## config.mk

```make
export PLATFORM = ihp-sg13g2
export DESIGN_NAME = sram_serial_loader_flat
export DESIGN_NICKNAME = d
export VERILOG_FILES = /design/src/rtl/sram_serial_loader_if.sv /design/src/rtl/sram_serial_loader.sv /design/src/flat_wrapper.sv
export SDC_FILE = /design/constraint.sdc
export NUM_CORES = 1
export LEC_CHECK = 0
export BUFFER_PORTS_ARGS = -buffer_cell sg13g2_buf_2
export CORE_ASPECT_RATIO = 1.5
export CORE_UTILIZATION = 51
export DETAILED_ROUTE_END_ITERATION = 8
export PLACE_DENSITY = 0.79
export SLEW_MARGIN = 10
export SYNTH_ARGS = -nofsm -noshare
export SYNTH_HDL_FRONTEND = slang
export SYNTH_SLANG_ARGS = --single-unit
```

## constraint.sdc

```tcl
create_clock -name CLK -period 1.69 [get_ports CLK]
set_input_delay 0.2535 -clock CLK [delete_from_list [all_inputs] [get_ports CLK]]
set_output_delay 0.2535 -clock CLK [all_outputs]
set_load 0.1 [all_outputs]
```

## src/rtl/sram_serial_loader_if.sv

```systemverilog
// Host-side command/response bus of the serial SRAM loader.
// Groups the parallel command channel (valid/ready, write flag, SRAM
// select, address, write word) and the read response channel
// (valid/ready, read word).
//   master : host that issues commands and consumes responses
//   slave  : sram_serial_loader
interface sram_serial_loader_if #(
    parameter int DATA_WIDTH = 32,
    parameter int ADDR_WIDTH = 13
);
    logic                  cmd_valid;
    logic                  cmd_ready;
    logic                  cmd_write;
    logic                  cmd_mux;
    logic [ADDR_WIDTH-1:0] cmd_addr;
    logic [DATA_WIDTH-1:0] cmd_wdata;
    logic                  rsp_valid;
    logic                  rsp_ready;
    logic [DATA_WIDTH-1:0] rsp_data;

    modport master (
        output cmd_valid, cmd_write, cmd_mux, cmd_addr, cmd_wdata, rsp_ready,
        input  cmd_ready, rsp_valid, rsp_data
    );

    modport slave (
        input  cmd_valid, cmd_write, cmd_mux, cmd_addr, cmd_wdata, rsp_ready,
        output cmd_ready, rsp_valid, rsp_data
    );
endinterface

```

## src/rtl/sram_serial_loader.sv

```systemverilog
// Serial SRAM loader: owns the BNN top's serial SRAM pins on behalf of the
// host. Parallel write words are shifted out MSB-first on SRAMDIN followed
// by a one-cycle write strobe; reads issue a read strobe, wait RD_WAIT
// cycles and shift SRAMDOUT in MSB-first before presenting a response.
// SRAMSEL is released whenever the loader is idle.
// Ports:
//   CLK, RST       clock, asynchronous active-low reset
//   host           command/response bus (sram_serial_loader_if.slave)
//   busy           loader not idle
//   SRAMSEL        host owns the SRAMs
//   SRAMA/SRAMMUX  address and SRAM select, latched at command accept
//   SRAMCEN/WEN    active-low chip/write enable strobes
//   SRAMDIN        serial write bit
//   SRAMDOUT       serial read bit
//   wr_err         sticky readback mismatch (only with readback enabled)
// Build option: define SRAM_LOADER_READBACK_EN to read back and verify
// every written word.
module sram_serial_loader #(
    parameter int DATA_WIDTH = 32,
    parameter int INST_WIDTH = 16,
    parameter int ADDR_WIDTH = 13,
    parameter int RD_WAIT    = 1
) (
    input  logic                  CLK,
    input  logic                  RST,
    sram_serial_loader_if.slave   host,
    output logic                  busy,
    output logic                  SRAMSEL,
    output logic [ADDR_WIDTH-1:0] SRAMA,
    output logic                  SRAMMUX,
    output logic                  SRAMCEN,
    output logic                  SRAMWEN,
    output logic                  SRAMDIN,
    input  logic                  SRAMDOUT
`ifdef SRAM_LOADER_READBACK_EN
    ,
    output logic                  wr_err
`endif
);

    localparam int CW = $clog2(DATA_WIDTH);
    localparam logic [CW-1:0] DATA_LAST = CW'(DATA_WIDTH - 1);
    localparam logic [CW-1:0] INST_LAST = CW'(INST_WIDTH - 1);
    localparam logic [CW-1:0] WAIT_LAST = CW'((RD_WAIT > 0) ? (RD_WAIT - 1) : 0);
    localparam bit            HAS_WAIT  = (RD_WAIT > 0);
    localparam logic [DATA_WIDTH-1:0] INST_MASK =
        {{(DATA_WIDTH - INST_WIDTH){1'b0}}, {INST_WIDTH{1'b1}}};
`ifdef SRAM_LOADER_READBACK_EN
    localparam bit READBACK = 1'b1;
`else
    localparam bit READBACK = 1'b0;
`endif

    typedef enum logic [2:0] {
        IDLE, SHIFT_W, WSTROBE, RSTROBE, RWAIT, SHIFT_R, RESP, VERIFY
    } state_t;

    state_t                state_r, state_s;
    logic [CW-1:0]         count_r, count_s;
    logic                  wide_r;       // latched W: 1 = DATA_WIDTH
    logic                  verify_r;     // current read is a write readback
    logic [DATA_WIDTH-1:0] word_r;       // written word, masked to W bits
    logic [DATA_WIDTH-1:0] shreg_r;      // read deserialiser
    logic [DATA_WIDTH-1:0] cmd_word_s;
    logic [CW-1:0]         last_s;
    logic                  accept_s;
    logic                  din_s;

    assign accept_s   = host.cmd_valid && host.cmd_ready;
    assign cmd_word_s = host.cmd_mux ? host.cmd_wdata : (host.cmd_wdata & INST_MASK);
    assign last_s     = wide_r ? DATA_LAST : INST_LAST;

    // Next-state, bit counter and next serial write bit.
    always_comb begin
        state_s = state_r;
        count_s = count_r;
        din_s   = 1'b0;
        case (state_r)
            IDLE: begin
                if (accept_s && host.cmd_write) begin
                    state_s = SHIFT_W;
                    count_s = host.cmd_mux ? DATA_LAST : INST_LAST;
                end else if (accept_s) begin
                    state_s = RSTROBE;
                end else begin
                    state_s = IDLE;
                end
            end
            SHIFT_W: begin
                if (count_r == '0) begin
                    state_s = WSTROBE;
                end else begin
                    count_s = count_r - CW'(1);
                end
            end
            WSTROBE: begin
                state_s = READBACK ? RSTROBE : IDLE;
            end
            RSTROBE: begin
                if (HAS_WAIT) begin
                    state_s = RWAIT;
                    count_s = WAIT_LAST;
                end else begin
                    state_s = SHIFT_R;
                    count_s = last_s;
                end
            end
            RWAIT: begin
                if (count_r == '0) begin
                    state_s = SHIFT_R;
                    count_s = last_s;
                end else begin
                    count_s = count_r - CW'(1);
                end
            end
            SHIFT_R: begin
                if (count_r == '0) begin
                    state_s = verify_r ? VERIFY : RESP;
                end else begin
                    count_s = count_r - CW'(1);
                end
            end
            RESP: begin
                if (host.rsp_valid && host.rsp_ready) begin
                    state_s = IDLE;
                end else begin
                    state_s = RESP;
                end
            end
            VERIFY: begin
                state_s = IDLE;
            end
            default: begin
                state_s = IDLE;
                count_s = '0;
            end
        endcase
        // On the accept edge the word is not yet latched, so take it from the bus.
        if (state_s == SHIFT_W && state_r == IDLE) begin
            din_s = cmd_word_s[count_s];
        end else if (state_s == SHIFT_W) begin
            din_s = word_r[count_s];
        end else begin
            din_s = 1'b0;
        end
    end

    // State, datapath and registered outputs.
    always_ff @(posedge CLK or negedge RST) begin
        if (!RST) begin
            state_r        <= IDLE;
            count_r        <= '0;
            wide_r         <= 1'b0;
            verify_r       <= 1'b0;
            word_r         <= '0;
            shreg_r        <= '0;
            host.cmd_ready <= 1'b0;
            host.rsp_valid <= 1'b0;
            host.rsp_data  <= '0;
            busy           <= 1'b0;
            SRAMSEL        <= 1'b0;
            SRAMA          <= '0;
            SRAMMUX        <= 1'b0;
            SRAMCEN        <= 1'b1;
            SRAMWEN        <= 1'b1;
            SRAMDIN        <= 1'b0;
`ifdef SRAM_LOADER_READBACK_EN
            wr_err         <= 1'b0;
`endif
        end else begin
            state_r        <= state_s;
            count_r        <= count_s;
            host.cmd_ready <= (state_s == IDLE);
            busy           <= (state_s != IDLE);
            SRAMSEL        <= (state_s != IDLE);
            SRAMCEN        <= !((state_s == WSTROBE) || (state_s == RSTROBE));
            SRAMWEN        <= !(state_s == WSTROBE);
            SRAMDIN        <= din_s;
            if (accept_s) begin
                SRAMA    <= host.cmd_addr;
                SRAMMUX  <= host.cmd_mux;
                wide_r   <= host.cmd_mux;
                verify_r <= READBACK && host.cmd_write;
                word_r   <= cmd_word_s;
            end else begin
                verify_r <= verify_r;
            end
            // Cleared on strobe so short (instruction) reads leave the upper bits zero.
            if (state_s == RSTROBE) begin
                shreg_r <= '0;
            end else if (state_r == SHIFT_R) begin
                shreg_r <= {shreg_r[DATA_WIDTH-2:0], SRAMDOUT};
            end else begin
                shreg_r <= shreg_r;
            end
            // rsp_valid rises one cycle into RESP; ready is only honoured once it is up.
            if (state_r == RESP && !host.rsp_valid) begin
                host.rsp_valid <= 1'b1;
                host.rsp_data  <= shreg_r;
            end else if (host.rsp_valid && host.rsp_ready) begin
                host.rsp_valid <= 1'b0;
            end else begin
                host.rsp_valid <= host.rsp_valid;
            end
`ifdef SRAM_LOADER_READBACK_EN
            if (state_r == VERIFY && shreg_r != word_r) begin
                wr_err <= 1'b1;
            end else if (accept_s && !host.cmd_write && (&host.cmd_addr)) begin
                wr_err <= 1'b0;
            end else begin
                wr_err <= wr_err;
            end
`endif
        end
    end

endmodule
```

## src/flat_wrapper.sv

```systemverilog
// flat-port wrapper written by rule: the top's interface ports become plain ports
module sram_serial_loader_flat 
#(
    parameter int DATA_WIDTH = 32,
    parameter int INST_WIDTH = 16,
    parameter int ADDR_WIDTH = 13,
    parameter int RD_WAIT    = 1
)
  (CLK, RST, busy, SRAMSEL, SRAMA, SRAMMUX, SRAMCEN, SRAMWEN, SRAMDIN, SRAMDOUT, host_cmd_valid, host_cmd_write, host_cmd_mux, host_cmd_addr, host_cmd_wdata, host_rsp_ready, host_cmd_ready, host_rsp_valid, host_rsp_data);
  sram_serial_loader_if #(.DATA_WIDTH(DATA_WIDTH), .ADDR_WIDTH(ADDR_WIDTH)) host_i ();
  input  logic CLK;
  input  logic RST;
  output logic busy;
  output logic SRAMSEL;
  output logic [ADDR_WIDTH-1:0] SRAMA;
  output logic SRAMMUX;
  output logic SRAMCEN;
  output logic SRAMWEN;
  output logic SRAMDIN;
  input  logic SRAMDOUT;
  input wire logic [$bits(host_i.cmd_valid)-1:0] host_cmd_valid;
  input wire logic [$bits(host_i.cmd_write)-1:0] host_cmd_write;
  input wire logic [$bits(host_i.cmd_mux)-1:0] host_cmd_mux;
  input wire logic [$bits(host_i.cmd_addr)-1:0] host_cmd_addr;
  input wire logic [$bits(host_i.cmd_wdata)-1:0] host_cmd_wdata;
  input wire logic [$bits(host_i.rsp_ready)-1:0] host_rsp_ready;
  output wire logic [$bits(host_i.cmd_ready)-1:0] host_cmd_ready;
  output wire logic [$bits(host_i.rsp_valid)-1:0] host_rsp_valid;
  output wire logic [$bits(host_i.rsp_data)-1:0] host_rsp_data;
  assign host_i.cmd_valid = host_cmd_valid;
  assign host_i.cmd_write = host_cmd_write;
  assign host_i.cmd_mux = host_cmd_mux;
  assign host_i.cmd_addr = host_cmd_addr;
  assign host_i.cmd_wdata = host_cmd_wdata;
  assign host_i.rsp_ready = host_rsp_ready;
  assign host_cmd_ready = host_i.cmd_ready;
  assign host_rsp_valid = host_i.rsp_valid;
  assign host_rsp_data = host_i.rsp_data;
  sram_serial_loader #(.DATA_WIDTH(DATA_WIDTH), .INST_WIDTH(INST_WIDTH), .ADDR_WIDTH(ADDR_WIDTH), .RD_WAIT(RD_WAIT)) u_core (.CLK(CLK), .RST(RST), .host(host_i), .busy(busy), .SRAMSEL(SRAMSEL), .SRAMA(SRAMA), .SRAMMUX(SRAMMUX), .SRAMCEN(SRAMCEN), .SRAMWEN(SRAMWEN), .SRAMDIN(SRAMDIN), .SRAMDOUT(SRAMDOUT));
endmodule
```

# Word-level counts from Yosys, hierarchy flattened

Index checks and enable logic that the tools add are counted.

$add $sub $neg: 1
$lt $le $gt $ge: 1
Eq/ne operators: 10
Muxes and demuxes: 24
Reduce and logical (&&, ||, !) cells: 17

Operators by type and width:

| cell                                                                 | count |
|---|---|
| 32-bit 2-to-1 mux                                                    | 3 |
| 5-bit 2-to-1 mux                                                     | 5 |
| 3-bit case mux with 7 select lines                                   | 1 |
| 5-bit case mux with 4 select lines                                   | 1 |
| 3-bit 2-to-1 mux                                                     | 5 |
| 3-bit by 2-bit == test with 1-bit output, second input constant      | 4 |
| 3-bit == test, second input constant                                 | 4 |
| 1-bit binary-select mux with 5-bit select                            | 2 |
| 3-bit by 1-bit == test with 1-bit output, second input constant      | 2 |
| 3-bit zero test                                                      | 2 |
| 5-bit by 6-bit < comparator with 1-bit output, second input constant | 1 |
| 1-bit 2-to-1 mux                                                     | 6 |
| 1-bit logical AND                                                    | 5 |
| 5-bit zero test                                                      | 1 |
| 5-bit by 1-bit subtractor with 5-bit output, second input constant   | 1 |
| 2-bit nonzero test                                                   | 2 |
| 2-bit OR reduction                                                   | 2 |
| 1-bit zero test                                                      | 3 |
| 3-bit nonzero test                                                   | 1 |
| 2-bit 2-to-1 mux                                                     | 1 |
| 1-bit logical OR                                                     | 1 |

Register bits: 124
Output and inout bits: 53
Logic and storage cells: 66

# Depth between registers and ports, before layout

Gate-level depths: netlist (run 1).

Word-level depth: 8
Gate-level depth with buffers: 12
Mapped depth without buffers: 8

# Worst setup path after synthesis (run 1)

No wires, ideal clock.

Kind: register to register
Start: register, netlist name u_core.host.cmd_ready
End: register u_core.SRAMDIN
Library setup time: 0.119 ns
Data arrival time: 1.642 ns
Required time: 1.571 ns
Setup slack: -0.071 ns
Cell stages (with the launch flop): 10
Clock period less this slack: 1.761 ns
Cells stage by stage: dfrbpq_1 -> nand3_1 -> nor2_2 -> buf_1 -> or4_1 -> nand4_1 -> mux4_1 -> nor3_1 -> nor4_2 -> a21o_1

Cells in the longest elaborated chain, start to end: 8
Elaborated cells on any way between the ends: 15

Ends and longest elaborated chain:

| what                                      | line                      | source |
|---|---|---|
| 1-bit logical AND *                       | sram_serial_loader.sv:69  | `assign accept_s = host.cmd_valid && host.cmd_ready;` |
| 1-bit logical AND                         | sram_serial_loader.sv:80  | `if (accept_s && host.cmd_write) begin` |
| 5-bit 2-to-1 mux                          | sram_serial_loader.sv:80  |  |
| 5-bit case mux with 4 select lines        | sram_serial_loader.sv:78  | `case (state_r)` |
| 1-bit binary-select mux with 5-bit select | sram_serial_loader.sv:142 | `din_s = word_r[count_s];` |
| 1-bit 2-to-1 mux (not written as such)    | sram_serial_loader.sv:142 |  |
| 1-bit 2-to-1 mux                          | sram_serial_loader.sv:141 | `end else if (state_s == SHIFT_W) begin` |
| 1-bit 2-to-1 mux *                        | sram_serial_loader.sv:139 | `if (state_s == SHIFT_W && state_r == IDLE) begin` |
| net u_core.din_s                          | sram_serial_loader.sv:67  | `logic din_s;` |
| to (signal assigned)                      | sram_serial_loader.sv:178 | `SRAMDIN <= din_s;` |
| to (decl)                                 | sram_serial_loader.sv:33  | `output logic SRAMDIN,` |

Mark *: on every way through the listed nets, which the timed path passes. The rest lies on a longest branch. The select of a mux whose other input is x is not followed.
A chain may end at the register's enable or synchronous reset.

# Worst setup path after layout (run 1)

Start: register u_core.state_r[2]
End: register u_core.SRAMDIN

Cells in the longest elaborated chain, start to end: 7
Elaborated cells on any way between the ends: 23

Ends and longest elaborated chain:

| what                                                                      | line                      | source |
|---|---|---|
| from (decl)                                                               | sram_serial_loader.sv:58  | `state_t state_r, state_s;` |
| from (signal assigned)                                                    | sram_serial_loader.sv:171 | `state_r <= state_s;` |
| 3-bit by 1-bit == test with 1-bit output or 3-bit == test (tied branches) | sram_serial_loader.sv:78  |  |
| 2-bit OR reduction (no line)                                              | -                         |  |
| 5-bit case mux with 4 select lines                                        | sram_serial_loader.sv:78  |  |
| 1-bit binary-select mux with 5-bit select                                 | sram_serial_loader.sv:142 |  |
| 1-bit 2-to-1 mux (not written as such)                                    | sram_serial_loader.sv:142 |  |
| 1-bit 2-to-1 mux                                                          | sram_serial_loader.sv:141 |  |
| 1-bit 2-to-1 mux *                                                        | sram_serial_loader.sv:139 |  |
| net u_core.din_s                                                          | sram_serial_loader.sv:67  |  |

Marked as above.

==> results of run 1 <==
-- repair_timing --
| action | in CTS | in global routing |
|---|---|---|
| endpoints found under the setup margin | 1 | 1 |
| hold buffers | 0 | 0 |
| setup buffers | 1 | 7 |
| pin swaps | 0 | 5 |
| cloned | 0 | 0 |
| gates resized for setup | 1 | 16 |
-- worst max-delay path, stage by stage (launching register included) --
cell and delay (ns):
dfrbpq_2 0.22, buf_8 0.10, nor2_1 0.08, nor3_1 0.06, a221oi_1 0.18, buf_4 0.19, buf_2 0.12, mux4_1 0.25
nand2b_2 0.03, and4_1 0.18, nor4_2 0.04, a21o_1 0.12
-- worst min-delay path by stage --
| stage | startpoint | end | slack (ns) | depth (start not counted) |
|---|---|---|---|---|
| after floorplan | u_core.word_r[26] | u_core.word_r[26] | 0.26 | 2 |
| after global placement | u_core.word_r[31] | u_core.word_r[31] | 0.27 | 2 |
| after detailed placement | u_core.word_r[29] | u_core.word_r[29] | 0.28 | 2 |
| after CTS | host_cmd_wdata[21] | u_core.word_r[21] | 0.05 | 3 |
| after global routing | host_cmd_wdata[21] | u_core.word_r[21] | 0.05 | 3 |
| final | host_cmd_wdata[17] | u_core.word_r[17] | 0.07 | 3 |
-- state kept, by name (all words and copies together) (netlist names), 3 cells and up --
name / count
u_core.SRAMA: 13
u_core.count_r: 5
u_core.host.rsp_data: 32
u_core.shreg_r: 32
u_core.state_r: 3
u_core.word_r: 32
-- kinds of logic (layout without fill, tap and decap cells) --
group                  after synthesis  in the layout
and+or+nand+nor                    183            183
buffers and inverters               59            272
muxes                               76             76
DFF                                124            124
AOI/OAI and AO/OA                   72             72
-- cell usage after synthesis, drive strengths merged --
| library cell | n | area [um^2] |
|---|---|---|
| a21oi | 36 | 327 |
| nor4 | 2 | 43.5 |
| and3 | 3 | 38.1 |
| and2 | 7 | 63.5 |
| nor2b | 3 | 27.2 |
| or4 | 6 | 87.1 |
| a21o | 1 | 12.7 |
| nand2 | 106 | 777 |
| nand3 | 9 | 81.6 |
| dfrbpq | 124 | 6070 |
| a22oi | 8 | 86.8 |
| nor2 | 9 | 68.9 |
| nand4 | 10 | 109 |
| a221oi | 4 | 58.1 |
| mux2 | 69 | 1250 |
| nand3b | 6 | 76.2 |
| buf | 42 | 356 |
| and4 | 1 | 14.5 |
| inv | 17 | 99.8 |
| or3 | 2 | 25.4 |
| nor3 | 8 | 72.6 |
| or2 | 3 | 27.2 |
| mux4 | 7 | 267 |
| o21ai | 23 | 209 |
| nand2b | 8 | 78.0 |
-- cell type report --
cell class | instances | area [um^2] | share of cell area
clock buffers | 49 | 1500 | 0.113
multi-input cells | 331 | 3820 | 0.287
flip-flops and latches | 124 | 6080 | 0.456
clock inverters | 4 | 21.8 | 0.00163
inverters | 17 | 107 | 0.00803
repair buffers | 202 | 1790 | 0.135
-- through the flow --
stage / power (mW) / cell area (um^2) / utilization
after floorplan: 9.61 / 10300 / -
after global placement: 10.6 / 11700 / 0.592
after detailed placement: 10.7 / 11700 / 0.592
after CTS: 14.7 / 13200 / 0.671
after global routing: 15.4 / 13300 / 0.677
final: 14.8 / 13300 / 0.677
-- power by group through the flow --
| stage | clock network, mW | logic, mW | registers [mW] |
|---|---|---|---|
| 2_1_floorplan | 0 | 2.39 | 7.22 |
| 3_3_place_gp | 0 | 4.59 | 5.96 |
| 3_5_place_dp | 0 | 4.72 | 6.00 |
| 4_1_cts | 3.94 | 4.77 | 5.99 |
| 5_1_grt | 4.09 | 5.23 | 6.08 |
| 6_report | 3.90 | 4.95 | 5.98 |
-- layer usage --
metal,vias to the layer above,global-route usage
Metal5,-,0
Metal4,2,0.00342
Metal3,143,0.118
Metal2,2014,0.244
Metal1,2312,-
==> qor.yml, run 1 <==
clock-root-buffer: "buf_8"
r2r-end: "u_core.SRAMDIN"
switchingPower_mw: 4.61
syn_nets: 566
finalSetupViolCount: 0
worst_pin_slew_ns: 0.370
slew_headroom: 0.852
tns_ns: 0
cts.reportedPaths.clkPinSlew_ns: 0.02
fp.dieH_um: 209
final.period_utilization: 0.997
pre_cts_slack_ns: -0.0143
fp.dieArea_um2: 31700
portBuffers: 104
crit-reg2reg-launch: "u_core.state_r[2]"
criticalPathCategory: "register to register"
final_cells: 727
most-common-layout-cells: "dfrbpq_1 (121), buf_2 (118), nand2_1 (104)"
p_int_mw: 10.2
taps: 0
detail_route.vias_per_cell: 6.15
grt_pass1_wl_um: 31700
sw_frac_of_total: 0.311
totalWireLength_um: 20500
rsz0062_at_grt: "true"
clockBufferDepth: 3
yosysUniqueCellTypes: 33
reg2reg_depth: 11
wl_per_cell_um: 28.1
pwr-share-comb: 0.334
fin_nets: 777
synth-simple-area-share: 0.154
power-per-cell-area_nw_per_um2: 1110
gp_congestion: 0.548
wl_metal3_um: 7730
clock.fmax_mhz: 594
cts_sinks: 124
hpwl_um: 15000
antenna_cells: 0
status: "finished, violations left"
cap_violations: 0
grt_usage: 0.0872
p_leak_nw: 511
drt_iter0_markers: 298
ys_seq_area_frac: 0.588
synthToLayoutAreaGrowth_pct: 29.0
layout_commonest_cell: "dfrbpq_1"
cp.arrival_ns: 1.93
crit_fanout: 8
whs_ns: 0.0656
layout_setup_ws_ns: 0.00510
hold_class: "input pin to register"
synth_xor_area_frac: 0
synth_compound_gate_area_share: 0.0671
grt-ovfl-total: 0
die-width_um: 151
synth_mux_area_frac: 0.147
synth_warnings: 1
end_kind: "register"
drc: 0
synth_comb_area_leader: "simple AND/OR/NAND/NOR gates"
row_count: 45
numCtsBuffers: 49
ctsHtreeMaxLevel: 5
maxUsedRoutingLayer: "Metal5"
ios: 105
antenna_left: 0
core_area_um2: 19700
crit_end: "u_core.SRAMDIN"
tritoncts: "done"
crit_required_ns: 1.94
synthCells: 514
clockPowerShare: 0.263
antenna_found_initial: 0
synth_area_per_cell_um2: 20.1
dr_wl_metal4_um: 963
critPathLaunchType: "register"
wirelength_metal2_um: 11700
crit_start: "u_core.state_r[2]"
final_hold_viol_count: 0
slew_violations: 0
grt_start_max_net_pins: 17
fin_skew_ns: 0.0104
clk_latency_ns: 0.37
netlist_area_um2: 10300
num_vias: 4471
fanout_violations: 1
drtPass1Iterations: 4
drive_gt1_frac: 0.264
min_period_ns: 1.68
reg2reg_slack_ns: 0.005
irDropWorstVdd_mv: 28.0
p_seq_frac: 0.403
dp.cells: 666
ys_ff_latch: 124
fill_cells: 885
failed_checks: "max-fanout violations"
start_util: 0.525
grt_pass1_vias: 4576
Note: power is estimated with default switching activity, not from simulation.
==> run 2, diff against run 1 <==
--- a/config.mk
+++ b/config.mk
@@ -7,6 +7,7 @@
 export LEC_CHECK = 0
 export BUFFER_PORTS_ARGS = -buffer_cell sg13g2_buf_2
 export CORE_ASPECT_RATIO = 1.5
+export CORE_MARGIN = 18
 export CORE_UTILIZATION = 51
 export DETAILED_ROUTE_END_ITERATION = 8
 export PLACE_DENSITY = 0.79
==> run 2 against run 1 <==
Compared with the run above:
- highest routed layer is now Metal4
- non-clock buffer count rose by 2
- cell count up 0.41%
- register-to-register slack better by 0.02 ns
- clock-buffer cell count rose by 1
- combinational power shrank 2%
- clock power barely moved
- power decreased by 0.59%
- critical path type unchanged
- the run still ends with max-fanout violations unresolved
==> qor.yml, run 2 (synthesis gave the netlist of run 1 again) <==
cts_sinks: 124  # unchanged
cts.reportedPaths.clkPinSlew_ns: 0.02  # about the same
pwr-share-comb: 0.328  # was 0.334
crit_required_ns: 1.94  # about the same
fin_nets: 779  # was 777
taps: 0  # unchanged
core_area_um2: 19700  # unchanged
grt_usage: 0.0888  # was 0.0872
critPathLaunchType: "register"  # unchanged
sw_frac_of_total: 0.311  # about the same
grt_pass1_vias: 4633  # was 4576
power-per-cell-area_nw_per_um2: 1110  # about the same
multi_input_area_um2: 3810  # was 3820 um^2
min_period_ns: 1.66  # was 1.68 ns
grt-ovfl-total: 0  # unchanged
drc: 0  # unchanged
p_total_mw: 14.7  # was 14.8 mW
num_vias: 4550  # was 4471
crit_fanout: 5  # was 8
detail_route.vias_per_cell: 6.23  # was 6.15
fp.dieH_um: 210  # was 209 um
portBuffers: 104  # unchanged
p_seq_frac: 0.406  # was 0.403
slew_headroom: 0.889  # was 0.852
fanout_violations: 1  # unchanged
gp_congestion: 0.549  # was 0.548
fin_skew_ns: 0.0139  # was 0.0104 ns
criticalPathCategory: "register to register"  # unchanged
layout_commonest_cell: "dfrbpq_1"  # unchanged
drtPass1Iterations: 4  # unchanged
fill_cells: 860  # was 885
failed_checks: "max-fanout violations"  # unchanged
rsz0062_at_grt: "true"  # unchanged
start_util: 0.525  # unchanged
die-width_um: 152  # was 151 um
cp_top_family: "buffers and inverters"  # unchanged
clock.fmax_mhz: 602  # was 594 MHz
hpwl_um: 15300  # was 15000 um
grt_pass1_wl_um: 32500  # was 31700 um
status: "finished, violations left"  # unchanged
synthToLayoutAreaGrowth_pct: 28.6  # was 29.0%
antenna_found_initial: 0  # unchanged
critPathBufInv: 3  # unchanged
clockBufferDepth: 3  # unchanged
wl_per_cell_um: 28.4  # was 28.1 um
crit_chain: "nor4_2, buf_2, a221oi_1, buf_1, a221oi_1, buf_2, mux4_1, mux2_1, nand2b_1, a21o_1"  # was buf_8, nor2_1, nor3_1, a221oi_1, buf_4, buf_2, mux4_1, nand2b_2, and4_1, nor4_2, a21o_1
top_regs: "u_core.host.rsp_data x32, u_core.shreg_r x32, u_core.word_r x32"  # unchanged
p_int_mw: 10.2  # about the same
antenna_left: 0  # unchanged
clock-root-buffer: "buf_8"  # unchanged
ctsHtreeMaxLevel: 5  # unchanged
switchingPower_mw: 4.58  # was 4.61 mW
numCtsBuffers: 49  # unchanged
cap_violations: 0  # unchanged
slew_violations: 0  # unchanged
fin_util: 0.675  # was 0.677
end_kind: "register"  # unchanged
final.period_utilization: 0.983  # was 0.997
cp.arrival_ns: 1.92  # was 1.93 ns
slowest_stage: "mux4_1"  # unchanged
final_hold_viol_count: 0  # unchanged
clk_latency_ns: 0.37  # about the same
worst_pin_slew_ns: 0.278  # was 0.370 ns
totalWireLength_um: 20800  # was 20500 um
finalSetupViolCount: 0  # unchanged
fp.dieArea_um2: 32000  # was 31700 um^2
tritoncts: "done"  # unchanged
drive_gt1_frac: 0.256  # was 0.264
slowest_delay_ns: 0.24  # was 0.25 ns
antenna_cells: 0  # unchanged
most-common-layout-cells: "dfrbpq_1 (120), buf_2 (118), nand2_1 (104)"  # was dfrbpq_1 (121), buf_2 (118), nand2_1 (104)
hold_class: "input pin to register"  # unchanged
drt_iter0_markers: 362  # was 298
grt_start_max_net_pins: 17  # unchanged
ios: 105  # unchanged
clockPowerShare: 0.266  # was 0.263
irDropWorstVdd_mv: 11.3  # was 28.0 mV
regArea_um2: 6080  # about the same
p_leak_nw: 514  # was 511 nW
row_count: 45  # unchanged
hold_buffers: 0  # unchanged
[run 2: final timing paths]
kind	start	slack, ns	endpoint	cells after the start
worst max-delay path	u_core.count_r[1]	0.03	u_core.SRAMDIN	10
worst min-delay path	host_cmd_wdata[16]	0.06	u_core.word_r[16]	3
worst max register to register	u_core.count_r[1]	0.03	u_core.SRAMDIN	10
worst min register to register	u_core.word_r[30]	0.28	u_core.word_r[30]	2
max in group asynchronous	RST	1.01	u_core.word_r[2]	3
min in group asynchronous	RST	0.17	u_core.word_r[1]	1
[run 2: power by group through the flow]
stage               clock, mW  sequential (mW)  combinational, mW
floorplan                   0             7.22               2.39
global placement            0             5.96               4.61
detailed placement          0             6.00               4.73
CTS                      3.94             5.99               4.79
global route             4.09             6.08               5.13
finish                   3.92             5.99               4.84
[run 2: final cells by class]
class / instances / share of cell area
sequential: 124 / 0.458
multi-input combinational: 331 / 0.287
inverter: 17 / 0.00751
timing repair buffer: 204 / 0.132
clock inverter: 4 / 0.00164
clock buffer: 50 / 0.114
[run 2: worst register-to-register path: stages (launching register included)]
cell      delay (ns)
dfrbpq_2        0.18
nor4_2          0.19
buf_2           0.13
a221oi_1        0.08
buf_1           0.10
a221oi_1        0.15
buf_2           0.16
mux4_1          0.25
mux2_1          0.12
nand2b_1        0.08
a21o_1          0.11
[run 2: metal layers]
metal   share of wire  vias to the layer above  track usage  wire length [um]
Metal1              -                     2323            -                 -
Metal2           0.59                     2095        0.256             12200
Metal3           0.37                      132        0.116              7780
Metal4          0.040                        0      0.00114               821
Metal5              0                        -            0                 0
[run 2: repair_timing]
item / 4_1_cts / 5_1_grt
pin swaps: 0 / 4
gates resized for setup: 1 / 10
setup buffers: 1 / 4
endpoints found under the setup margin: 1 / 1
[run 2: per-stage QoR]
stage                TNS, ns  hold WS [ns]  area, um^2  cells  setup slack [ns]
floorplan                  0         0.262       10300    514            0.0864
global placement           0         0.273       11700    671            0.0821
detailed placement  -0.00677         0.278       11700    671          -0.00677
CTS                        0        0.0587       13200    726           0.00981
global route         -0.0735        0.0336       13300    730           -0.0735
finish                     0        0.0604       13300    730            0.0284
==> run 3, diff against run 2 <==
--- a/config.mk
+++ b/config.mk
@@ -11,6 +11,7 @@
 export CORE_UTILIZATION = 51
 export DETAILED_ROUTE_END_ITERATION = 8
 export PLACE_DENSITY = 0.79
+export SETUP_SLACK_MARGIN = 0.3
 export SLEW_MARGIN = 10
 export SYNTH_ARGS = -nofsm -noshare
 export SYNTH_HDL_FRONTEND = slang
==> run 3 against run 2 <==
Compared with the run above:
- the run still ends with max-fanout violations unresolved
- register-to-register slack better by 0.02 ns
- clock-buffer cell count is 1 lower
- clock skew is 0.0061 ns lower
- wire length is 2.8% lower
- non-clock buffer count is 1 higher
- cell count stayed put
- core utilization is 0.22 points higher
- setup slack better by 0.015 ns
- global-route usage is 0.39 points lower
- critical path type unchanged
==> qor.yml, run 3 (synthesis gave the netlist of run 1 again) <==
status: "finished, violations left"  # unchanged
failed_checks: "max-fanout violations"  # unchanged
cap_violations: 0  # unchanged
hold_class: "input pin to register"  # unchanged
pre_cts_slack_ns: -0.0377  # was -0.00677 ns
tns_ns: 0  # unchanged
grt-busiest-layer: "Metal2"  # unchanged
ctsHtreeMaxLevel: 5  # unchanged
drt_iter0_markers: 338  # was 362
num_vias: 4564  # was 4550
cts.reportedPaths.clkPinSlew_ns: 0.03  # was 0.02 ns
irDropWorstVdd_mv: 12.2  # was 11.3 mV
ios: 105  # unchanged
detail_route.vias_per_cell: 6.25  # was 6.23
clock.fmax_mhz: 607  # was 602 MHz
layout_setup_ws_ns: 0.0437  # was 0.0284 ns
tritoncts: "done"  # unchanged
hpwl_um: 15100  # was 15300 um
grtUsagemetal3: 0.114  # was 0.116
layout_commonest_cell: "buf_2"  # was dfrbpq_1
critPathLaunchType: "register"  # unchanged
cp.arrival_ns: 1.89  # was 1.92 ns
core_area_um2: 19700  # unchanged
regArea_um2: 6080  # unchanged
drive_gt1_frac: 0.264  # was 0.256
start_util: 0.525  # unchanged
grt_usage: 0.0849  # was 0.0888
slowest_stage: "mux4_1"  # unchanged
power-per-cell-area_nw_per_um2: 1110  # about the same
finalSetupViolCount: 0  # unchanged
cts_sinks: 124  # unchanged
row_count: 45  # unchanged
wl_per_cell_um: 27.7  # was 28.4 um
reg2reg_slack_ns: 0.04  # was 0.03 ns
antenna_left: 0  # unchanged
drc: 0  # unchanged
slew_violations: 0  # unchanged
crit_required_ns: 1.94  # about the same
numCtsBuffers: 49  # unchanged
min_period_ns: 1.65  # was 1.66 ns
rsz0062_at_grt: "true"  # unchanged
antenna_found_initial: 0  # unchanged
grtUsagemetal2: 0.240  # was 0.256
grt_start_max_net_pins: 17  # unchanged
postPlaceCellArea_um2: 11600  # was 11700 um^2
multi_input_area_um2: 3810  # about the same
totalWireLength_um: 20200  # was 20800 um
final.period_utilization: 0.974  # was 0.983
slowest_delay_ns: 0.22  # was 0.24 ns
drtPass1Iterations: 4  # unchanged
metal4_usage: 0.000994  # was 0.00114
fin_nets: 780  # was 779
die-width_um: 152  # unchanged
grt_pass1_vias: 4565  # was 4633
timing.critical_path.mode_cell: "buf_2"
taps: 0  # unchanged
fp.dieArea_um2: 32000  # unchanged
fin_skew_ns: 0.00783  # was 0.0139 ns
worst_pin_slew_ns: 0.310  # was 0.278 ns
clock-root-buffer: "buf_8"  # unchanged
clockBufferDepth: 3  # unchanged
fp.dieH_um: 210  # unchanged
portBuffers: 104  # unchanged
top_regs: "u_core.host.rsp_data x32, u_core.shreg_r x32, u_core.word_r x32"  # unchanged
final_hold_viol_count: 0  # unchanged
grt_pass1_wl_um: 31300  # was 32500 um
p_leak_nw: 506  # was 514 nW
p_total_mw: 14.8  # was 14.7 mW
clk_latency_ns: 0.36  # was 0.37 ns
crit_chain: "buf_2, inv_1, a221oi_1, buf_2, buf_2, or4_1, nand4_1, mux4_1, mux2_1, nand2b_1, a21o_1"  # was nor4_2, buf_2, a221oi_1, buf_1, a221oi_1, buf_2, mux4_1, mux2_1, nand2b_1, a21o_1
gp_congestion: 0.568  # was 0.549
grt-ovfl-total: 0  # unchanged
fanout_violations: 1  # unchanged
most-common-layout-cells: "buf_2 (122), dfrbpq_1 (120), nand2_1 (104)"  # was dfrbpq_1 (120), buf_2 (118), nand2_1 (104)
crit_fanout: 5  # unchanged
criticalPathCategory: "register to register"  # unchanged
slew_headroom: 0.876  # was 0.889
antenna_cells: 0  # unchanged
stdcell_area_um2: 13300  # about the same
hold_buffers: 0  # unchanged
synthToLayoutAreaGrowth_pct: 29.0  # was 28.6%
fill_cells: 893  # was 860
end_kind: "register"  # unchanged
[run 3: worst paths after layout]
| check | cells past startpoint | from | to |
|---|---|---|---|
| min | 3 | host_cmd_wdata[17] | u_core.word_r[17] |
| max reg2reg | 11 | u_core.state_r[0] | u_core.SRAMDIN |
| min reg2reg | 2 | u_core.word_r[17] | u_core.word_r[17] |
| max in group asynchronous | 3 | RST | u_core.host.rsp_data[15] |
| min in group asynchronous | 1 | RST | u_core.SRAMDIN |
| max | 11 | u_core.state_r[0] | u_core.SRAMDIN |
[run 3: repair_timing]
| item | 4_1_cts | 5_1_grt |
|---|---|---|
| pin swaps | 9 | 5 |
| setup buffers | 8 | 3 |
| gates cloned | 0 | 0 |
| setup endpoints to repair | 3 | 17 |
| gates resized for setup | 15 | 7 |
[run 3: routing by layer]
metal   wire length, um  up-vias
Metal5                0        -
Metal4              846        0
Metal3             7830      140
Metal2            11500     2107
Metal1                -     2317
[run 3: critical path, delay by kind of cell (launching register included)]
| kind | cells | cell delay [ns] |
|---|---|---|
| and+or+nand+nor | 3 | 0.28 |
| muxes | 2 | 0.33 |
| DFF | 1 | 0.20 |
| AOI/OAI and AO/OA | 2 | 0.31 |
| buffers and inverters | 4 | 0.42 |
[run 3: layout make-up]
| cell class | count | share of cell area |
|---|---|---|
| clock buffers | 49 | 0.113 |
| flip-flops and latches | 124 | 0.456 |
| repair buffers | 205 | 0.136 |
| multi-input cells | 331 | 0.286 |
| clock inverters | 4 | 0.00163 |
| inverters | 17 | 0.00749 |
[run 3: power breakdown]
part	switching, mW	internal (mW)
Sequential	0.481	5.50
Clock	1.08	2.80
Combinational	3.00	1.96
Total	4.57	10.3
[run 3: metrics by stage]
step | cells | hold WS (ns) | utilization
floorplan | 514 | 0.262 | -
global placement | 666 | 0.274 | 0.591
detailed placement | 666 | 0.276 | 0.591
CTS | 727 | 0.0529 | 0.674
global route | 730 | 0.0505 | 0.677
finish | 730 | 0.0730 | 0.677
